File: config.mk
export PLATFORM = ihp-sg13g2
export DESIGN_NAME = binary2double
export DESIGN_NICKNAME = d
export VERILOG_FILES = /design/src/rtl/binary2double_pkg.sv /design/src/rtl/binary2double_pack.sv /design/src/rtl/binary2double.sv
export SDC_FILE = /design/constraint.sdc
export NUM_CORES = 1
export LEC_CHECK = 0
export ABC_AREA = 0
export BUFFER_PORTS_ARGS = -buffer_cell sg13g2_buf_4
export CORE_ASPECT_RATIO = 2
export CORE_MARGIN = 22
export CORE_UTILIZATION = 26
export DETAILED_ROUTE_END_ITERATION = 8
export GPL_ROUTABILITY_DRIVEN = 0
export SETUP_SLACK_MARGIN = 0.1
export SLEW_MARGIN = 20
export SYNTH_ARGS = -nofsm -noshare
export SYNTH_HDL_FRONTEND = slang
export SYNTH_SLANG_ARGS = --single-unit
File: constraint.sdc
create_clock -name clk -period 1.3 [get_ports clk]
set_input_delay 0.39 -clock clk [delete_from_list [all_inputs] [get_ports clk]]
set_output_delay 0.39 -clock clk [all_outputs]
set_load 0.03 [all_outputs]
File: src/rtl/binary2double_pkg.sv
// Shared definitions for the fixed-point <-> binary64 converter pair.
//   - type codes carried alongside a fixed-point value
//   - IEEE-754 binary64 constants used when packing special values
//   - state encoding of the fixed-to-double sequencer
package binary2double_pkg;

  // Type codes; 5..7 are unassigned and are treated as NaN by consumers.
  localparam logic [2:0] TYPE_NORMAL = 3'd0;
  localparam logic [2:0] TYPE_NAN    = 3'd1;
  localparam logic [2:0] TYPE_PINF   = 3'd2;
  localparam logic [2:0] TYPE_NINF   = 3'd3;
  localparam logic [2:0] TYPE_RANGE  = 3'd4;

  localparam int          EXP_BIAS = 1023;
  localparam logic [63:0] QNAN     = 64'h7FF8_0000_0000_0000;
  localparam logic [63:0] PINF     = 64'h7FF0_0000_0000_0000;
  localparam logic [63:0] NINF     = 64'hFFF0_0000_0000_0000;

  typedef enum logic [1:0] {
    ST_IDLE   = 2'd0,
    ST_NORM   = 2'd1,
    ST_PACK   = 2'd2,
    ST_OUTPUT = 2'd3
  } state_e;

endpackage

File: src/rtl/binary2double_pack.sv
// Combinational packer: builds the binary64 word from the normalised
// magnitude and the captured type code.
// Ports:
//   sign_i   captured sign (1 = negative)
//   type_i   captured 3-bit type code
//   frac_i   normalised magnitude below its leading one (W-1 bits)
//   k_i      number of left shifts applied during normalisation
//   zero_i   magnitude was zero
//   double_o packed IEEE-754 binary64 word
module binary2double_pack
  import binary2double_pkg::*;
#(
  parameter int INT_W  = 14,
  parameter int FRAC_W = 4,
  parameter int W      = INT_W + FRAC_W,
  parameter int KW     = (W > 1) ? $clog2(W) : 1
) (
  input  logic          sign_i,
  input  logic [2:0]    type_i,
  input  logic [W-2:0]  frac_i,
  input  logic [KW-1:0] k_i,
  input  logic          zero_i,
  output logic [63:0]   double_o
);

  logic [10:0] exp_w;
  logic [51:0] man_w;

  always_comb begin
    // The leading one of the magnitude sits at weight 2^(INT_W-1) after
    // normalisation, minus one per shift applied.
    exp_w = 11'(EXP_BIAS + INT_W - 1 - int'(k_i));
    // Hidden bit dropped; remaining bits are left-aligned in the mantissa.
    // W <= 53 guarantees the value is exact, so no rounding is needed.
    man_w = '0;
    man_w[51 -: (W-1)] = frac_i;

    double_o = QNAN;
    case (type_i)
      TYPE_NORMAL: double_o = zero_i ? 64'h0 : {sign_i, exp_w, man_w};
      TYPE_NAN:    double_o = QNAN;
      TYPE_PINF:   double_o = PINF;
      TYPE_NINF:   double_o = NINF;
      TYPE_RANGE:  double_o = {sign_i, 11'h7FF, 52'h0};
      default:     double_o = QNAN;
    endcase
  end

endmodule

File: src/rtl/binary2double.sv
// Sign-magnitude fixed-point to IEEE-754 binary64 converter.
// Normalisation shifts the magnitude left one bit per cycle until its MSB
// is set, then the packer builds the word.
// Ports:
//   clk           clock, rising edge
//   rst           asynchronous active-low reset
//   i_ready       conversion request (level, held until result taken)
//   sign          sign of the value (1 = negative)
//   integer_part  unsigned integer magnitude, INT_W bits
//   fraction_part unsigned fraction magnitude, FRAC_W bits
//   i_type        type code (see package)
//   o_double      binary64 result, held until the next conversion packs
//   o_valid       result valid, high in OUTPUT
//   o_busy        high whenever the sequencer is not idle
//   o_state       current sequencer state, for observation
//
// Handshake: the request is sampled as a level. A high i_ready in IDLE
// captures the inputs; the result is presented with o_valid until i_ready
// is seen low, at which edge o_valid falls and the block returns to IDLE.
// A request that drops early still runs to completion and shows o_valid for
// a single cycle.
module binary2double
  import binary2double_pkg::*;
#(
  parameter int INT_W  = 14,
  parameter int FRAC_W = 4
) (
  input  logic              clk,
  input  logic              rst,
  input  logic              i_ready,
  input  logic              sign,
  input  logic [INT_W-1:0]  integer_part,
  input  logic [FRAC_W-1:0] fraction_part,
  input  logic [2:0]        i_type,
  output logic [63:0]       o_double,
  output logic              o_valid,
  output logic              o_busy,
  output logic [1:0]        o_state
);

  localparam int W  = INT_W + FRAC_W;
  localparam int KW = (W > 1) ? $clog2(W) : 1;

  state_e        state_q, state_d;
  logic [W-1:0]  sh_q, sh_d;
  logic [KW-1:0] k_q, k_d;
  logic          sign_q, sign_d;
  logic [2:0]    type_q, type_d;
  logic [63:0]   dbl_q, dbl_d;

  logic          zero_w;
  logic [63:0]   packed_w;

  assign zero_w = (sh_q == '0);

  binary2double_pack #(
    .INT_W  (INT_W),
    .FRAC_W (FRAC_W),
    .W      (W),
    .KW     (KW)
  ) u_pack (
    .sign_i   (sign_q),
    .type_i   (type_q),
    .frac_i   (sh_q[W-2:0]),
    .k_i      (k_q),
    .zero_i   (zero_w),
    .double_o (packed_w)
  );

  always_comb begin
    state_d = state_q;
    sh_d    = sh_q;
    k_d     = k_q;
    sign_d  = sign_q;
    type_d  = type_q;
    dbl_d   = dbl_q;

    case (state_q)
      ST_IDLE: begin
        if (i_ready) begin
          sh_d    = {integer_part, fraction_part};
          k_d     = '0;
          sign_d  = sign;
          type_d  = i_type;
          state_d = (i_type != TYPE_NORMAL) ? ST_PACK : ST_NORM;
        end
      end
      ST_NORM: begin
        // Zero never normalises; it is packed as +0 directly.
        if (zero_w || sh_q[W-1]) begin
          state_d = ST_PACK;
        end else begin
          sh_d = sh_q << 1;
          k_d  = k_q + 1'b1;
        end
      end
      ST_PACK: begin
        dbl_d   = packed_w;
        state_d = ST_OUTPUT;
      end
      ST_OUTPUT: begin
        if (!i_ready) state_d = ST_IDLE;
      end
      default: state_d = ST_IDLE;
    endcase
  end

  always_ff @(posedge clk or negedge rst) begin
    if (!rst) begin
      state_q <= ST_IDLE;
      sh_q    <= '0;
      k_q     <= '0;
      sign_q  <= 1'b0;
      type_q  <= 3'd0;
      dbl_q   <= 64'h0;
    end else begin
      state_q <= state_d;
      sh_q    <= sh_d;
      k_q     <= k_d;
      sign_q  <= sign_d;
      type_q  <= type_d;
      dbl_q   <= dbl_d;
    end
  end

  assign o_double = dbl_q;
  assign o_valid  = (state_q == ST_OUTPUT);
  assign o_busy   = (state_q != ST_IDLE);
  assign o_state  = state_q;

endmodule

# Word-level counts from Yosys, hierarchy flattened
# Index checks and enable logic that the tools add are counted.
[classes]
n_addsub = 2
n_eq_ne = 10
mux = 13
reduce_logical = 10
[op_table]
columns = ["operator", "count"]
rows = [
  ["$pmux W64 S4", 1],
  ["$mux W64", 1],
  ["$mux W18", 2],
  ["$pmux W18 S2", 1],
  ["$logic_not A18 Y1", 1],
  ["$sub A11 B5 Y11 const A", 1],
  ["$mux W5", 2],
  ["$pmux W5 S2", 1],
  ["$mux W2", 4],
  ["$ne A2 B2 Y1 const B", 4],
  ["$pmux W2 S4", 1],
  ["$eq A3 B2 Y1 const B", 2],
  ["$reduce_and A3 Y1", 2],
  ["$add A5 B1 Y5 const B", 1],
  ["$eq A2 B2 Y1 const B", 2],
  ["$reduce_bool A2 Y1", 2],
  ["$eq A3 B3 Y1 const B", 1],
  ["$logic_not A3 Y1", 1],
  ["$reduce_bool A3 Y1", 1],
  ["$eq A2 B1 Y1 const B", 1],
  ["$logic_not A2 Y1", 1],
  ["$reduce_and A2 Y1", 1],
  ["$logic_or A1 B1 Y1", 1],
]
[totals]
reg_bits = 93
input_bits = 25
out_inout_bits = 68
word_cells = 41

# Depth between registers and ports, before layout
# Gate-level depths: netlist (run 1).
[depth]
depth_word = 4
ltp_mapped = 8
ltp_nobuf = 5

# Cells and area by module
# A second synthesis (run 1) with hierarchy kept.
[unflattened]
hier_cells = 367
hier_area_um2 = 7749.3
[by_module_without_submodules]
columns = ["mod", "n_inst", "cells_per_inst", "area_per_inst_um2", "seq_area_each_um2"]
rows = [
  ["binary2double", 1, 277, 6921.9, 4556.0],
  ["binary2double_pack", 1, 90, 827.4, 0.0],
]

# Worst setup path after synthesis (run 1)
# No wires, ideal clock.
[synth_timing]
path_kind = "reg2reg"
from = "register state_q[1], in the netlist o_state[1]"
to = "register dbl_q[38], in the netlist o_double[38]"
setup_time_ps = 117
arrival_ps = 1071
required_time_ps = 1183
path_slack_ps = 112
stages_incl_launch_ff = 9
n_path_buf = 3
period_less_slack_ps = 1188
cell_sequence = "dfrbpq_1 > nand2b_1 > buf_1 > nor3_1 > and2_1 > buf_1 > buf_2 > a22oi_1 > inv_1"
[synth_between]
elab_chain_cells = 1
[synth_lines]
columns = ["element", "line_no", "text"]
rows = [
  ["from (decl)", "binary2double.sv:44", "state_e state_q, state_d;"],
  ["from (signal assigned)", "binary2double.sv:117", "state_q <= state_d;"],
  ["$eq A2 B2 Y1", "binary2double.sv:78", "case (state_q)"],
  ["to (signal assigned)", "binary2double.sv:122", "dbl_q <= dbl_d;"],
  ["to (decl)", "binary2double.sv:49", "logic [63:0] dbl_q, dbl_d;"],
]
# Every way passes these cells.
# A chain may end at the register's enable or synchronous reset.

# Final worst setup path (run 1)
[layout_timing]
from = "register sh_q[4]"
to = "register sh_q[15]"
[layout_between]
elab_chain_cells = 4
[layout_lines]
columns = ["element", "line_no", "text"]
rows = [
  ["from (decl)", "binary2double.sv:45", "logic [W-1:0] sh_q, sh_d;"],
  ["from (signal assigned)", "binary2double.sv:111", "sh_q <= '0;"],
  ["from (signal assigned)", "binary2double.sv:118", "sh_q <= sh_d;"],
  ["$logic_not A18 Y1", "binary2double.sv:54", "assign zero_w = (sh_q == '0);"],
  ["$logic_or A1 B1 Y1", "binary2double.sv:90", "if (zero_w || sh_q[W-1]) begin"],
  ["$ne A2 B2 Y1 (no source line)", "--", ""],
  ["$reduce_and A3 Y1 (no source line)", "--", ""],
]
# Every way passes these cells.

==> results of run 1 <==
==> sequential cells by signal, indices dropped and copies added (netlist names) <==
register and flops:
o_double 25, sh_q 18, k_q 5, type_q 3
o_state 2, sign_q 1
==> layer usage <==
metal | up-vias | wire (um) | track usage
Metal5 | - | 0 | 0
Metal2 | 917 | 5950 | 0.120
Metal3 | 33 | 4710 | 0.0699
Metal4 | 0 | 278 | 0
Metal1 | 1104 | - | -
==> kinds of logic after synthesis <==
family / synth area share
buf+inv: 0.127
flops: 0.541
compound gates: 0.107
simple gates: 0.0916
mux: 0.130
xor+xnor: 0.00297
other cells: 0.00148
==> per-stage QoR <==
stage | hold WS (ps) | util | cell area, um2
CTS | 292 | 0.327 | 6070
global route | 318 | 0.331 | 6150
detailed placement | 283 | 0.313 | 5820
finish | 285 | 0.331 | 6150
floorplan | 272 | - | 5140
global placement | 278 | 0.313 | 5820
==> power groups by stage <==
stage / Combinational (W) / Clock [W] / Sequential (W)
after floorplan: 0.00143 / 0 / 0.00399
after global placement: 0.00267 / 0 / 0.00374
after detailed placement: 0.00270 / 0 / 0.00377
after CTS: 0.00272 / 0.000921 / 0.00376
after global routing: 0.00300 / 0.000982 / 0.00385
final: 0.00276 / 0.000894 / 0.00376
==> path summary, 6_finish.rpt <==
check,from,end,slack (ps),cells past startpoint
worst min-delay path,o_double[51]$_DFFE_PN0P_,o_double[51]$_DFFE_PN0P_,280,2
min in group asynchronous,rst,sh_q[8]$_DFFE_PN0P_,420,1
worst max-delay path,sh_q[4]$_DFFE_PN0P_,sh_q[15]$_DFFE_PN0P_,110,6
max in group asynchronous,rst,o_double[53]$_DFFE_PN0P_,500,3
worst min register to register,o_double[51]$_DFFE_PN0P_,o_double[51]$_DFFE_PN0P_,280,2
worst max register to register,sh_q[4]$_DFFE_PN0P_,sh_q[15]$_DFFE_PN0P_,110,6
==> placed cells by master (no fill, tap or decap), drive strengths merged <==
cell	instances
and2	1
a221oi	1
nand2b	3
o21ai	15
nor2b	1
inv	39
nor3	5
mux2	35
or2	5
nand2	12
nor2	13
a21oi	2
nand4	1
nor4	7
nand3	2
dfrbpq	54
a22oi	29
xnor2	1
tielo	35
a21o	3
buf	107
==> repair_timing <==
action	in CTS	in global routing
setup buffers	2	5
gates resized for setup	2	13
pin swaps	2	5
setup endpoints to repair	20	38
==> critical path, delay by kind of cell (launching register included) <==
kind / cells / cell delay, ps
compound gates: 1 / 150
flops: 1 / 210
mux: 1 / 140
buf+inv: 1 / 120
simple gates: 3 / 440
==> area by class of cell <==
cell class	instances	area (um2)
flip-flops and latches	54	2650
repair buffers	98	1190
clock buffers	9	212
inverters	37	203
tie cells	35	254
multi-input cells	136	1630
fillers	1230	12400
clock inverters	2	10.9
==> metrics.csv, run 1 <==
metric,value,unit
cts_tree,done,
n_antenna_cell,0,
portBuffers,57,
min_path_type,flip-flop to flip-flop,
pre_cts_ws,37.4,ps
yosysTopAreaCellShare,0.541,
crit_chain,nor4_1 -> nand2_2 -> o21ai_1 -> nand2_2 -> buf_8 -> mux2_1,
synth_flop_cell,dfrbpq_1,
setup_viol,0,
maxSlewViolCount,0,
dr.pass1.iters,4,
vias_per_cell,5.54,
synth_area,4890,um2
syn_avg_cell_area,17.5,um2
wirelength,10900,um
fin_ws,112,ps
yosysMostFrequentCell,dfrbpq_1,
power.net_switching,0.00221,W
cts_hold_buf,0,
antenna_found_initial,0,
dp.cells,353,
ys_ff_latch,54,
vias,2054,
tightest_slew,229,ps
core,18600,um2
tns,0,ps
drive_above_1_share,0.245,
drt-wirelength-per-cell,29.5,um
cts_max_level,3,
crit_arrival,1240,ps
syn_to_final_growth,25.8,%
cts_buffers,9,
ys_seq_area_frac,0.541,
fanout_violations,0,
dpl.hpwl,9040,um
crit_type,flip-flop to flip-flop,
min_period_over_period,0.914,
end_kind,flip-flop,
p_comb_frac,0.372,
max_stage_delay,210,ps
grt-ovfl-total,0,
grt_pass1_vias,2226,
drtIter0Drc,108,
instances_no_fill,371,
grt_max_degree,9,
clock_latency,170,ps
cts_sinks,54,
synth_top_area_cell,dfrbpq_1,
num_rows,51,
die_area,33600,um2
die_y,238,um
synth_common_cells,"dfrbpq_1 (54), buf_1 (46), inv_1 (37), mux2_1 (35), a22oi_1 (29)",
hold_viol_final,0,
finalPower,0.00741,W
synthDistinctLibCells,25,
tapCellCount,0,
crit_path_start_kind,flip-flop,
switching_share,0.299,
start_util,0.263,
clk_pin_slew,30,ps
p_clk_frac,0.121,
maxCapViolCount,0,
cp_max_fo,8,
drc,0,
finClkSkew,3.64,ps
die_w,141,um
required,1350,ps
synthTopCellsByArea,"dfrbpq_1 (54%), mux2_1 (13%), buf_1 (6.8%)",
clock_path_buffers,2,
peakVddDrop,9.08,mV
grt_pass1_wl,16700,um
internal-power,0.00519,W
clock.fmax,842,MHz
boundaryPins,93,
final_nets,396,
outcome,completed,
synth_cells,280,
clockRootBuffer,buf_8,
track_usage,0.0462,
max_slew_margin,0.909,
fin_crit,1190,ps
ys_warn_count,1,
worst_path_max_delay_cell,dfrbpq_1,
power.leakage,811,nW
route.antenna.remaining_nets,0,
p_per_area,1200,nW/um2
seqPwrFrac,0.507,
critPathMostFrequentCell,nand2_2,
grt_setup_unrepaired,yes,
Power figures use the tool's default switching activity.
==> inputs of run 2 (changes only) <==
- CTS_BUF_LIST: not set -> sg13g2_buf_4
==> run 2 against run 1 <==
  * Combinational power is 2% higher
  * Critical endpoint unchanged
  * Clock-buffer cell count unchanged
  * Worst hold slack better by 4.7 ps
  * Non-clock buffer count up 4
  * First-iteration DRC count shrank 17%
  * Maximum frequency down 0.94%
  * Sequential power barely moved
  * Core utilization decreased by 0.059 points
  * Power is 3.4% lower
==> metrics.csv, run 2 (same netlist as run 1, synthesis figures left out) <==
metric,value,unit
fin_crit,1200,ps
cts_buffers,9,
tapCellCount,0,
final_cell_mix,"buf_4 (66), dfrbpq_1 (47), inv_1 (37)",
route.antenna.remaining_nets,0,
fin_ws,101,ps
dp.cells,353,
portBuffers,57,
drc,0,
cpLargestDelayFamily,simple AND/OR/NAND/NOR gates,
min_path_type,flip-flop to flip-flop,
crit_type,flip-flop to flip-flop,
cts_max_level,3,
max_slew_margin,0.911,
track_usage,0.0470,
holdPathStages,2,
maxSlewViolCount,0,
max_stage_delay,200,ps
cts_sinks,54,
regArea,2660,um2
grt.metal2_usage,0.122,
end_kind,flip-flop,
num_rows,51,
crit_arrival,1320,ps
drive_above_1_share,0.264,
rrSetupSlack,100,ps
tightest_slew,223,ps
critical_path_buf_inv_count,1,
grt_pass1_vias,2264,
clk_pin_slew,50,ps
cp_max_fo,8,
crit_path_start_kind,flip-flop,
min_period_over_period,0.922,
grt_use_metal3,0.0704,
hold_slack,290,ps
pre_cts_ws,37.4,ps
reg2reg_depth,6,
drt-wirelength-per-cell,29.5,um
die_area,33600,um2
die_y,238,um
maxCapViolCount,0,
clockRootBuffer,buf_4,
antenna_found_initial,0,
peakVddDrop,9.07,mV
n_antenna_cell,0,
multiInputGateArea,1640,um2
fanout_violations,0,
worst_path_max_delay_cell,dfrbpq_2,
fillers,1235,
layout_commonest_cell,buf_4,
vias_per_cell,5.57,
largest_reg_flops,25,
instances_no_fill,375,
grt_setup_unrepaired,yes,
syn_to_final_growth,25.6,%
wirelength,11100,um
vias,2090,
cts_tree,done,
use_metal4,0.000955,
grt_pass1_wl,16800,um
dr.pass1.iters,4,
boundaryPins,93,
dpl.hpwl,9040,um
busiest_layer,Metal2,
die_w,141,um
drtIter0Drc,90,
start_util,0.263,
setup_viol,0,
final_nets,400,
power.leakage,809,nW
grt-ovfl-total,0,
crit_cells,6,
grt_max_degree,9,
finClkSkew,6.73,ps
required,1420,ps
outcome,completed,
clock.fmax,834,MHz
crit_chain,nor4_2 -> nand3_1 -> o21ai_1 -> nand2_2 -> buf_8 -> mux2_1,
p_per_area,1160,nW/um2
hold_viol_final,0,
core,18600,um2
clock_path_buffers,2,
clock_latency,240,ps
==> run 2: cell types whose count changed in the layout (fill, tap and decap cells not counted), sizes merged <==
cell  previous run  this run
buf            107       111
==> run 2: final cells by class <==
| type | instances | share of cell area |
|---|---|---|
| clock inverter | 2 | 0.00177 |
| tie | 35 | 0.0413 |
| sequential | 54 | 0.433 |
| timing repair buffer | 102 | 0.202 |
| clock buffer | 9 | 0.0213 |
| multi-input combinational | 136 | 0.268 |
| inverter | 37 | 0.0334 |
==> run 2: layer usage <==
| metal | routed length [um] | up-vias |
|---|---|---|
| Metal5 | 0 | - |
| Metal4 | 455 | 0 |
| Metal3 | 4740 | 43 |
| Metal2 | 5880 | 936 |
| Metal1 | - | 1111 |
==> run 2: repair_timing <==
| item | 4_1_cts | 5_1_grt |
|---|---|---|
| setup buffers | 2 | 9 |
| hold buffers | 0 | 0 |
| endpoints found under the setup margin | 20 | 36 |
| gates resized for setup | 6 | 20 |
| hold endpoints to repair | 0 | 0 |
| pin swaps | 3 | 6 |
==> run 2: metrics by stage <==
| stage | TNS [ps] | total power [W] | util | cell area (um2) |
|---|---|---|---|---|
| 2_1_floorplan | 0 | 0.00541 | - | 5140 |
| 3_3_place_gp | 0 | 0.00641 | 0.313 | 5820 |
| 3_5_place_dp | 0 | 0.00647 | 0.313 | 5820 |
| 4_1_cts | 0 | 0.00712 | 0.323 | 6010 |
| 5_1_grt | -12.7 | 0.00757 | 0.330 | 6140 |
| 6_report | 0 | 0.00716 | 0.330 | 6140 |
==> run 2: path summary, 6_finish.rpt <==
| kind | end | from |
|---|---|---|
| max in group asynchronous | o_double[53]$_DFFE_PN0P_ | rst |
| min in group asynchronous | sh_q[8]$_DFFE_PN0P_ | rst |
| hold / removal | o_double[51]$_DFFE_PN0P_ | o_double[51]$_DFFE_PN0P_ |
| setup reg to reg | sh_q[15]$_DFFE_PN0P_ | sh_q[13]$_DFFE_PN0P_ |
| hold reg to reg | o_double[51]$_DFFE_PN0P_ | o_double[51]$_DFFE_PN0P_ |
| setup / recovery | sh_q[15]$_DFFE_PN0P_ | sh_q[13]$_DFFE_PN0P_ |
==> run 2: report_power, final <==
group | internal, W | switching [W]
clock network | 0.000260 | 0.000342
logic | 0.00137 | 0.00144
registers | 0.00334 | 0.000412
total | 0.00496 | 0.00219
==> run 2: worst min-delay path: stages (launching register included) <==
cell and delay, ps:
dfrbpq_1 190, nand2_1 40, o21ai_1 40
==> inputs of run 3 (changes only) <==
==> constraint.sdc (replaced) <==
create_clock -name clk -period 1.3 [get_ports clk]
set_input_delay 0 -clock clk [delete_from_list [all_inputs] [get_ports clk]]
set_output_delay 0 -clock clk [all_outputs]
set_load 0.03 [all_outputs]
==> run 3 against run 2 <==
  * Largest cell class unchanged
  * Final cell count grew 0.80%
  * Core utilization grew 0.088 points
  * Critical endpoint is now sh_q[8]$_DFFE_PN0P_
  * Power shrank 1.1%
  * Die area is the same
  * Setup slack gained 7.6 ps
  * First-iteration DRC count shrank 6.7%
==> metrics.csv, run 3 (same netlist as run 1, synthesis figures left out) <==
metric,value,unit
vias,2129,
power.leakage,809,nW
dpl.hpwl,8940,um
cts_sinks,54,
cts_max_level,3,
drt-wirelength-per-cell,28.9,um
clock.fmax,839,MHz
grt_pass1_wl,16300,um
grt_setup_unrepaired,yes,
setup_viol,0,
clk_pin_slew,50,ps
cts_buffers,9,
tapCellCount,0,
die_area,33600,um2
crit_path_start_kind,flip-flop,
drc,0,
final_nets,403,
vias_per_cell,5.63,
power.net_switching,0.00219,W
wirelength,10900,um
clockRootBuffer,buf_4,
required,1420,ps
clock_latency,240,ps
internal-power,0.00489,W
num_rows,51,
layout_commonest_cell,buf_4,
core,18600,um2
min_period_over_period,0.917,
n_antenna_cell,0,
seqPwrFrac,0.528,
max_slew_margin,0.907,
finClkSkew,5.20,ps
fin_crit,1190,ps
cts_tree,done,
fanout_violations,0,
final_cell_mix,"buf_4 (68), dfrbpq_1 (51), inv_1 (39)",
hold_viol_final,0,
switching_share,0.309,
end_kind,flip-flop,
cp_max_fo,8,
grt_max_degree,9,
min_path_type,input pin to flip-flop,
antenna_found_initial,0,
p_per_area,1150,nW/um2
maxSlewViolCount,0,
dr.pass1.iters,4,
grt-ovfl-total,0,
track_usage,0.0455,
start_util,0.263,
clock_path_buffers,2,
grt_pass1_vias,2290,
tns,0,ps
crit_type,flip-flop to flip-flop,
fillers,1240,
portBuffers,57,
boundaryPins,93,
drtIter0Drc,84,
drive_above_1_share,0.225,
die_y,238,um
die_w,141,um
crit_arrival,1310,ps
outcome,completed,
instances_no_fill,378,
dp.cells,353,
largest_reg_flops,25,
peakVddDrop,7.15,mV
tightest_slew,234,ps
route.antenna.remaining_nets,0,
p_comb_frac,0.387,
syn_to_final_growth,25.9,%
maxCapViolCount,0,
p_clk_frac,0.085,
## run 3: cell types whose count changed in the layout (fill, tap and decap cells not counted), sizes merged
| cell | delta |
|---|---|
| dlygate4sd3 | +8 |
| buf | -5 |
## run 3: final timing paths
| check | start | endpoint | slack (ps) | cells past startpoint |
|---|---|---|---|---|
| max | sh_q[3]$_DFFE_PN0P_ | sh_q[8]$_DFFE_PN0P_ | 110 | 6 |
| min | fraction_part[1] | sh_q[1]$_DFFE_PN0P_ | 30 | 4 |
| max reg2reg | sh_q[3]$_DFFE_PN0P_ | sh_q[8]$_DFFE_PN0P_ | 110 | 6 |
| min reg2reg | o_double[52]$_DFFE_PN0P_ | o_double[52]$_DFFE_PN0P_ | 300 | 2 |
| max in group asynchronous | rst | o_double[42]$_DFFE_PN0P_ | 500 | 4 |
| min in group asynchronous | rst | o_double[35]$_DFFE_PN0P_ | 340 | 2 |
## run 3: what timing repair did
item                                    4_1_cts  5_1_grt
pin swaps                                     2        5
hold buffers                                  9        0
gates resized for setup                       1        8
endpoints found under the hold margin        10        0
setup buffers                                 2        4
endpoints found under the setup margin       19       34
## run 3: critical path, cell delays in order, from the launching register on
cell      delay [ps]
dfrbpq_1         220
nor4_2           180
nand2_1          120
o21ai_1          170
nand2_2          110
buf_4            130
mux2_1           140
## run 3: final cells by class
cell class / instances / area (um2) / area share
flip-flops and latches: 54 / 2650 / 0.430
multi-input cells: 136 / 1630 / 0.265
repair buffers: 105 / 1280 / 0.208
tie cells: 35 / 254 / 0.0412
inverters: 37 / 201 / 0.0327
clock buffers: 9 / 131 / 0.0212
clock inverters: 2 / 10.9 / 0.00177
## run 3: stage by stage
stage	hold slack [ps]	total power (W)	utilization	worst slack [ps]	cell area [um2]
2_1_floorplan	97.0	0.00541	-	112	5140
3_3_place_gp	201	0.00641	0.313	88.0	5820
3_5_place_dp	200	0.00646	0.313	32.6	5820
4_1_cts	13.2	0.00711	0.330	109	6130
5_1_grt	9.03	0.00745	0.331	55.2	6160
6_report	29.0	0.00708	0.331	109	6160
## run 3: power groups by stage
stage	clock network, W	registers [W]	logic (W)
floorplan	0	0.00399	0.00143
global placement	0	0.00373	0.00268
detailed placement	0	0.00376	0.00270
CTS	0.000624	0.00374	0.00274
global route	0.000678	0.00381	0.00296
finish	0.000603	0.00374	0.00274
## run 3: routing by layer
| layer | global-route usage | routed length, um | up-vias |
|---|---|---|---|
| Metal3 | 0.0677 | 4700 | 40 |
| Metal1 | - | - | 1113 |
| Metal4 | 0.00150 | 244 | 0 |
| Metal5 | 0 | 0 | - |
| Metal2 | 0.118 | 5990 | 976 |
